[config.mk]
export PLATFORM = asap7
export DESIGN_NAME = mux_pkt_arbiter
export DESIGN_NICKNAME = d
export VERILOG_FILES = /design/src/rtl/mux_pkt_arbiter.sv
export SDC_FILE = /design/constraint.sdc
export NUM_CORES = 1
export LEC_CHECK = 0
export BUFFER_PORTS_ARGS = -buffer_cell BUFx2_ASAP7_75t_R
export CORE_MARGIN = 1.2
export CORE_UTILIZATION = 53
export CORNER = TC
export CTS_CLUSTER_DIAMETER = 8
export CTS_CLUSTER_SIZE = 30
export DETAILED_ROUTE_END_ITERATION = 10
export GPL_TIMING_DRIVEN = 1
export PLACE_DENSITY_LB_ADDON = 0.08
export SLEW_MARGIN = 20
export SYNTH_ARGS = -nofsm -noshare
export SYNTH_HDL_FRONTEND = slang
export SYNTH_SLANG_ARGS = --single-unit
[constraint.sdc]
# times in ps, capacitances in fF
create_clock -name clk -period 404 [get_ports clk]
set_input_delay 0 -clock clk [delete_from_list [all_inputs] [get_ports clk]]
set_output_delay 0 -clock clk [all_outputs]
set_load 1 [all_outputs]
[src/rtl/mux_pkt_arbiter.sv]
// Packet-granular round-robin arbiter for a 2:1 output mux: locks one input from HEAD to TAIL,
// forwards only while downstream credits remain, and reports protocol/credit errors as sticky flags.
module mux_pkt_arbiter #(
  parameter int unsigned PORT_W  = 5,
  parameter int unsigned TYPE_W  = 2,
  parameter int unsigned CREDITS = 4,
  parameter int unsigned CNT_W   = 4
) (
  input  logic              clk,
  input  logic              rst_,
  input  logic              ivalid_0,
  input  logic [TYPE_W-1:0] itype_0,
  input  logic              ivalid_1,
  input  logic [TYPE_W-1:0] itype_1,
  input  logic              credit_in,
  output logic [PORT_W-1:0] sel,
  output logic              grant_0,
  output logic              grant_1,
  output logic [CNT_W-1:0]  credit_cnt,
  output logic              busy,
  output logic              proto_err,
  output logic              cred_ovf
);

  localparam logic [TYPE_W-1:0] T_HEAD = TYPE_W'(1);
  localparam logic [TYPE_W-1:0] T_DATA = TYPE_W'(2);
  localparam logic [TYPE_W-1:0] T_TAIL = TYPE_W'(3);
  localparam logic [CNT_W-1:0]  CNT_MAX = CNT_W'(CREDITS);

  typedef enum logic [1:0] {
    IDLE   = 2'd0,
    LOCK_0 = 2'd1,
    LOCK_1 = 2'd2
  } state_t;

  state_t              state, state_nx;
  logic                rr_ptr, rr_nx;
  logic [CNT_W-1:0]    cnt_nx;
  logic                perr_nx, ovf_nx;
  logic [PORT_W-1:0]   sel_c;
  logic [1:0]          valid;
  logic [1:0]          cand;
  logic [TYPE_W-1:0]   ftype [2];
  logic                own;
  logic                fwd;
  logic                has_cred;

  assign valid    = {ivalid_1, ivalid_0};
  assign ftype[0] = itype_0;
  assign ftype[1] = itype_1;
  assign has_cred = (credit_cnt != '0);

  // Arbitration, lock tracking and credit accounting
  always_comb begin
    state_nx = state;
    rr_nx    = rr_ptr;
    cnt_nx   = credit_cnt;
    perr_nx  = proto_err;
    ovf_nx   = cred_ovf;
    sel_c    = '0;
    cand     = '0;
    own      = 1'b0;
    fwd      = 1'b0;

    case (state)
      IDLE: begin
        for (int k = 0; k < 2; k++) begin
          cand[k] = valid[k] && (ftype[k] == T_HEAD);
          if (valid[k] && ((ftype[k] == T_DATA) || (ftype[k] == T_TAIL)))
            perr_nx = 1'b1;
        end
        if ((cand != 2'b00) && has_cred) begin
          own = cand[rr_ptr] ? rr_ptr : ~rr_ptr;
          if (own) sel_c[1] = 1'b1;
          else     sel_c[0] = 1'b1;
          state_nx = own ? LOCK_1 : LOCK_0;
        end
      end
      LOCK_0, LOCK_1: begin
        own = (state == LOCK_1);
        if (valid[own] && has_cred) begin
          if (own) sel_c[1] = 1'b1;
          else     sel_c[0] = 1'b1;
          if (ftype[own] == T_TAIL) begin
            state_nx = IDLE;
            rr_nx    = ~own;
          end
          if (ftype[own] == T_HEAD) perr_nx = 1'b1;
        end
      end
      default: state_nx = IDLE;
    endcase

    // Reset asserted overrides the combinational grant path
    if (!rst_) sel_c = '0;
    fwd = (sel_c != '0);

    case ({fwd, credit_in})
      2'b10:   cnt_nx = credit_cnt - CNT_W'(1);
      2'b01: begin
        if (credit_cnt == CNT_MAX) ovf_nx = 1'b1;
        else                       cnt_nx = credit_cnt + CNT_W'(1);
      end
      default: cnt_nx = credit_cnt;
    endcase
  end

  assign sel     = sel_c;
  assign grant_0 = sel_c[0];
  assign grant_1 = sel_c[1];

  always_ff @(posedge clk or negedge rst_) begin
    if (!rst_) begin
      state      <= IDLE;
      rr_ptr     <= 1'b0;
      credit_cnt <= CNT_MAX;
      proto_err  <= 1'b0;
      cred_ovf   <= 1'b0;
      busy       <= 1'b0;
    end else begin
      state      <= state_nx;
      rr_ptr     <= rr_nx;
      credit_cnt <= cnt_nx;
      proto_err  <= perr_nx;
      cred_ovf   <= ovf_nx;
      busy       <= (state_nx != IDLE);
    end
  end

endmodule

==> results.md, run 1 <==
- Row count: 17
- Seq cells post-synth: 10
- Netlist cell types: 34
- Status: finished clean
- Top cells by area, synth: DFFASRHQNx1, INVx1, OA21x2
- Clock latency on the worst-skew pair: 38 ps
- Final setup viols: 0
- Max cap viols: 0
- Relative slew slack: 74.0%
- RSZ-0062 raised after global routing: false
- Pin count of the biggest net entering global routing: 11
- Core Area: 21.8 um^2
- Static Leak: 11.0 nW
- Via/cell ratio: 6.02
- Post-DP Area: 15.0 um^2
- Die X: 7.24 um
- Power Total: 0.000191 W
- Slew @ Worst Pin: 83.1 ps
- First-pass GRT wire length: 392 um
- Clock slew at reported path FFs: 18 ps
- Post-CTS Setup Bufs: 0
- Final Hold Violating Endpoints: 0
- Total track usage: 5.69%
- R2R depth: 9
- Final Cycle Share: 95.1%
- Hpwl dp: 192 um
- Cts bufs inserted: 3
- Design Area, Final: 15.4 um^2
- Die area: 52.5 um^2
- WL final: 236 um
- Crit. End Element: flip-flop
- H-tree level count: 1
- WP data arrival: 406 ps
- Io pins: 23
- Hold Crit Start: credit_in
- Clk Tree Root Cell: BUFx2
- WL/cell: 1.36 um
- WP data required: 425 ps
- Reg-to-reg slack, setup: 20 ps
- Mean post-synth cell area: 0.116 um^2
- Final net count: 151
- Peak supply drop: 4430 uV
- IO Port Bufs: 19
- Share of layout cells above drive strength 1: 37.4%
- Die Ht: 7.24 um
- Clock Skew: 2.07 ps
- GPL Wtd Cong: 0.526
- Async S/R FF share, synth: 100%
- Worst Path Max Fanout: 9
- Layout area overhead: 23.8%
- Hold path depth: 3
- Worst R2R End: credit_cnt[1]$_DFFE_PN0P_
- WS Path Type: flip-flop to flip-flop
- DRC Markers: 0
- Clk sinks: 10
- Worst setup SP type: flip-flop
- CTS tree: built
- Pre-antenna DRT Iters: 2
- Worst hold path type: input pin to flip-flop
- Area leader, netlist: DFFASRHQNx1
- Synth warnings: 1
- Max Clk Rate: 2.60 GHz
- Vias in the first global route: 924
- Top_reg_cell synth: DFFASRHQNx1
- Number of diodes: 0
- Final core occ: 70.6%
- Vias: 1042
- Mapped Cells: 107
- Fin. max-slew vios: 0
- Area of the mapped netlist: 12.4 um^2
- Antenna-violating nets left: 0
- Hold EP: credit_cnt[1]$_DFFE_PN0P_
- Final TNS setup: 0 ps
- Seq/Total Area, Yosys: 30.5%
- Synth top area share: 30.5%
- Grt ovf: 0
- Pwr dens: 12400 mW/mm^2
- Crit Reg-Reg Startpoint: state[0]$_DFF_PN0_
- Worst-case clock buffer depth: 2
- 1st-iter DRT viols: 20
- Starting density of the core: 57.0%
- Post-layout min period: 384 ps
power breakdown:
group | internal (W) | switching (W) | total [W]
Sequential | 0.0000460 | 0.0000150 | 0.0000610
Clock | 0.00000764 | 0.00000903 | 0.0000167
Combinational | 0.0000591 | 0.0000546 | 0.000114
Total | 0.000113 | 0.0000787 | 0.000191
area by class of cell:
| cell class | count | area (um^2) |
|---|---|---|
| inverters | 25 | 1.17 |
| clock buffers | 3 | 0.219 |
| repair buffers | 25 | 1.87 |
| multi-input cells | 63 | 6.79 |
| fillers | 139 | 6.42 |
| well taps | 34 | 0.991 |
| tie cells | 13 | 0.569 |
| flip-flops and latches | 10 | 3.79 |
state kept, by name, summed over array words and instances, names as in the netlist:
signal	cells
busy	1
cred_ovf	1
rr_ptr	1
state	2
credit_cnt	4
proto_err	1
cells in the final DEF (no fill, tap or decap), types with 4 or more instances in the layout:
cell / netlist / layout
AND2x2: 4 / 4
AND3x1: 7 / 7
AO21x1: 5 / 5
BUFx2: 5 / 25
DFFASRHQNx1: 10 / 10
INVx1: 23 / 23
NAND2x1: 6 / 6
OA21x2: 9 / 9
OR3x1: 5 / 5
TIEHIx1: 1 / 10
routing by layer:
metal	vias to the layer above	track usage (%)	routed length, um
M4	8	1.62	28
M2	561	14.3	92
M5	0	2.58	9
M1	400	-	-
M7	-	0	0
M3	73	9.65	106
M6	0	0	0
metrics by stage:
step	hold slack, ps	instances	setup WS, ps
floorplan	-26.7	118	57.3
global placement	5.57	167	41.3
finish	7.54	173	19.8
CTS	7.35	173	25.3
detailed placement	4.78	167	31.4
global route	6.45	173	8.64
synth_stat cells, drive strengths merged, types with 3 or more instances:
cell type	count
AND4	4
OR4	3
NAND2	6
INV	25
AND3	7
OR3	5
AND2	4
AO21	5
DFFASRHQN	10
OA21	9
BUF	7
repair_timing:
item	CTS	global route
hold endpoints to repair	10	0
hold buffers	3	0
setup endpoints to repair	0	0
gates resized for setup	0	0
how the worst max path moves through the flow:
stage	startpoint	end	slack, ps	cells past startpoint
after floorplan	credit_cnt[1]$_DFFE_PN0P_	credit_cnt[1]$_DFFE_PN0P_	57	10
after global placement	state[0]$_DFF_PN0_	credit_cnt[1]$_DFFE_PN0P_	41	9
after detailed placement	state[0]$_DFF_PN0_	credit_cnt[1]$_DFFE_PN0P_	31	9
after CTS	state[0]$_DFF_PN0_	credit_cnt[1]$_DFFE_PN0P_	25	9
after global routing	state[0]$_DFF_PN0_	credit_cnt[1]$_DFFE_PN0P_	9	9
final	state[0]$_DFF_PN0_	credit_cnt[1]$_DFFE_PN0P_	20	9
cell families after synthesis:
| logic type | after synthesis | share of synthesized area (%) |
|---|---|---|
| compound gates | 24 | 23.0 |
| fa+ha+maj | 1 | 1.64 |
| simple gates | 36 | 27.3 |
| flops | 10 | 30.5 |
| xor+xnor | 2 | 2.70 |
| buf+inv | 32 | 14.2 |
| other cells | 2 | 0.703 |
critical path, stage by stage (launching register included):
cell and delay [ps]:
DFFASRHQNx1 92, NAND3x1 41, AO31x2 32, OA21x2 36
AND3x1 31, INVx1 13, FAx1 56, AO21x1 34
OAI21x1 9, AO22x2 22
Note: power is estimated with default switching activity, not from simulation.
==> run 2: changes to the inputs <==
CORE_UTILIZATION = 55   (was 53)
CTS_BUF_LIST = BUFx8_ASAP7_75t_R   (was not set)
SKIP_CTS_REPAIR_TIMING = 1   (was not set)
==> run 2 against run 1 <==
  * Cell count increased by 0.58%
  * Non-clock buffer count unchanged
  * Highest routed layer unchanged
  * Hold slack got worse by 1.7 ps
  * Critical path type unchanged
==> results.md, run 2 (synthesis results as in run 1) <==
- Share of layout cells above drive strength 1: 37.9%
- Peak supply drop: 5720 uV
- Vias: 999
- Die X: 7.16 um
- Vias in the first global route: 1071
- Layout area overhead: 27.7%
- Crit Reg-Reg Startpoint: credit_cnt[0]$_DFFE_PN0P_
- GPL Wtd Cong: 0.524
- Clock slew at reported path FFs: 11 ps
- Switching share of total power: 36.6%
- Max Clk Rate: 2.76 GHz
- Clk Tree Root Cell: BUFx8
- Total track usage: 6.17%
- Clock share of power: 20.2%
- Final Worst Setup Slack: 41.5 ps
- Row count: 17
- Hpwl dp: 204 um
- Hold Crit Start: credit_in
- Slew @ Worst Pin: 66.8 ps
- Hold path depth: 3
- Post-layout min period: 363 ps
- 1st-iter DRT viols: 24
- Top Registers: credit_cnt: 4 flops, state: 2 flops
- Antenna-violating nets left: 0
- Clock latency on the worst-skew pair: 42 ps
- Worst hold path type: input pin to flip-flop
- Final Hold Violating Endpoints: 0
- Die area: 51.2 um^2
- Reg-to-reg slack, setup: 41 ps
- Final net count: 151
- Wire length on M4: 21 um
- WP data arrival: 388 ps
- Pwr dens: 13800 mW/mm^2
- Cts bufs inserted: 3
- WP data required: 429 ps
- IO Port Bufs: 19
- Via/cell ratio: 5.74
- Internal: 0.000139 W
- H-tree level count: 1
- RSZ-0062 raised after global routing: false
- Seq pwr share: 27.1%
- Final setup viols: 0
- Most common library cell in the layout ignoring fill and taps: INVx1
- M2 wire length: 89 um
- Comb power frac: 52.7%
- Relative slew slack: 79.1%
- R2R depth: 9
- Worst setup SP type: flip-flop
- Clock Skew: 0.867 ps
- Io pins: 23
- WL/cell: 1.39 um
- Place WS: 43.9 ps
- Core Area: 21.6 um^2
- Pre-antenna DRT Iters: 3
- Starting density of the core: 57.7%
- Die Ht: 7.16 um
- CP Launch Point: credit_cnt[0]$_DFFE_PN0P_
- Crit. End Element: flip-flop
- Status: finished clean
- Worst Path Max Fanout: 8
- Max cap viols: 0
- Wire length on M3: 120 um
- DRC Markers: 0
- WL final: 241 um
- Hold EP: credit_cnt[1]$_DFFE_PN0P_
- Worst-case clock buffer depth: 2
- Largest register FFs: 4
- Worst R2R End: credit_cnt[1]$_DFFE_PN0P_
- Grt ovf: 0
- Clk sinks: 10
- Pin count of the biggest net entering global routing: 13
- Static Leak: 11.8 nW
- Fin. max-slew vios: 0
- Most frequent cells in the layout: INVx1, BUFx2, DFFASRHQNx1, TIEHIx1, OA21x2
- Final TNS setup: 0 ps
- Final Cycle Share: 89.7%
- Number of diodes: 0
- First-pass GRT wire length: 417 um
- Most flop-heavy register: credit_cnt
- WS Path Type: flip-flop to flip-flop
- CTS tree: built
- Net Sw Power: 0.0000799 W
## run 2: cell count changes in the layout (fill, tap and decap cells not counted)
cell,before,now
BUFx2,25,22
BUFx8,0,4
## run 2: critical path, cell delays in order (launching register included)
cell and delay (ps):
DFFASRHQNx1 72, AND4x2 36, OR4x1 42, OA21x2 39, AND3x1 26, INVx1 13
FAx1 53, AO21x1 33, OAI21x1 9, AO22x2 22
## run 2: layer usage
metal | GRT usage, % | vias up | part of all wire (%)
M3 | 12.9 | 54 | 50
M7 | 0 | - | 0
M6 | 0 | 0 | 0
M2 | 12.8 | 531 | 37
M4 | 1.90 | 13 | 8.7
M1 | - | 401 | -
M5 | 2.38 | 0 | 3.7
## run 2: worst max path at each step
stage	to
finish	credit_cnt[1]$_DFFE_PN0P_
global route	credit_cnt[1]$_DFFE_PN0P_
CTS	credit_cnt[1]$_DFFE_PN0P_
detailed placement	credit_cnt[1]$_DFFE_PN0P_
global placement	credit_cnt[1]$_DFFE_PN0P_
floorplan	credit_cnt[1]$_DFFE_PN0P_
## run 2: cell type report
class                   count  area, um^2
fillers                   118        5.69
well taps                  34       0.991
flip-flops and latches     10        3.79
repair buffers             25        1.87
clock buffers               4       0.700
tie cells                  13       0.569
multi-input cells          63        6.79
inverters                  25        1.17
## run 2: metrics by stage
stage | power (W) | utilization, % | hold slack, ps | instances | instance area, um^2
2_1_floorplan | 0.000152 | - | -26.7 | 118 | 12.9
3_3_place_gp | 0.000173 | 69.4 | 5.00 | 167 | 15.0
3_5_place_dp | 0.000175 | 69.4 | 5.19 | 167 | 15.0
4_1_cts | 0.000219 | 72.6 | -38.6 | 171 | 15.7
5_1_grt | 0.000228 | 73.6 | 7.18 | 174 | 15.9
6_report | 0.000218 | 73.6 | 5.86 | 174 | 15.9
## run 2: power groups by stage
| stage | Sequential [W] | Combinational [W] | Clock [W] |
|---|---|---|---|
| finish | 0.0000593 | 0.000115 | 0.0000440 |
| global route | 0.0000604 | 0.000122 | 0.0000455 |
| CTS | 0.0000593 | 0.000115 | 0.0000443 |
| detailed placement | 0.0000597 | 0.000115 | 0 |
| global placement | 0.0000595 | 0.000113 | 0 |
| floorplan | 0.0000558 | 0.0000967 | 0 |
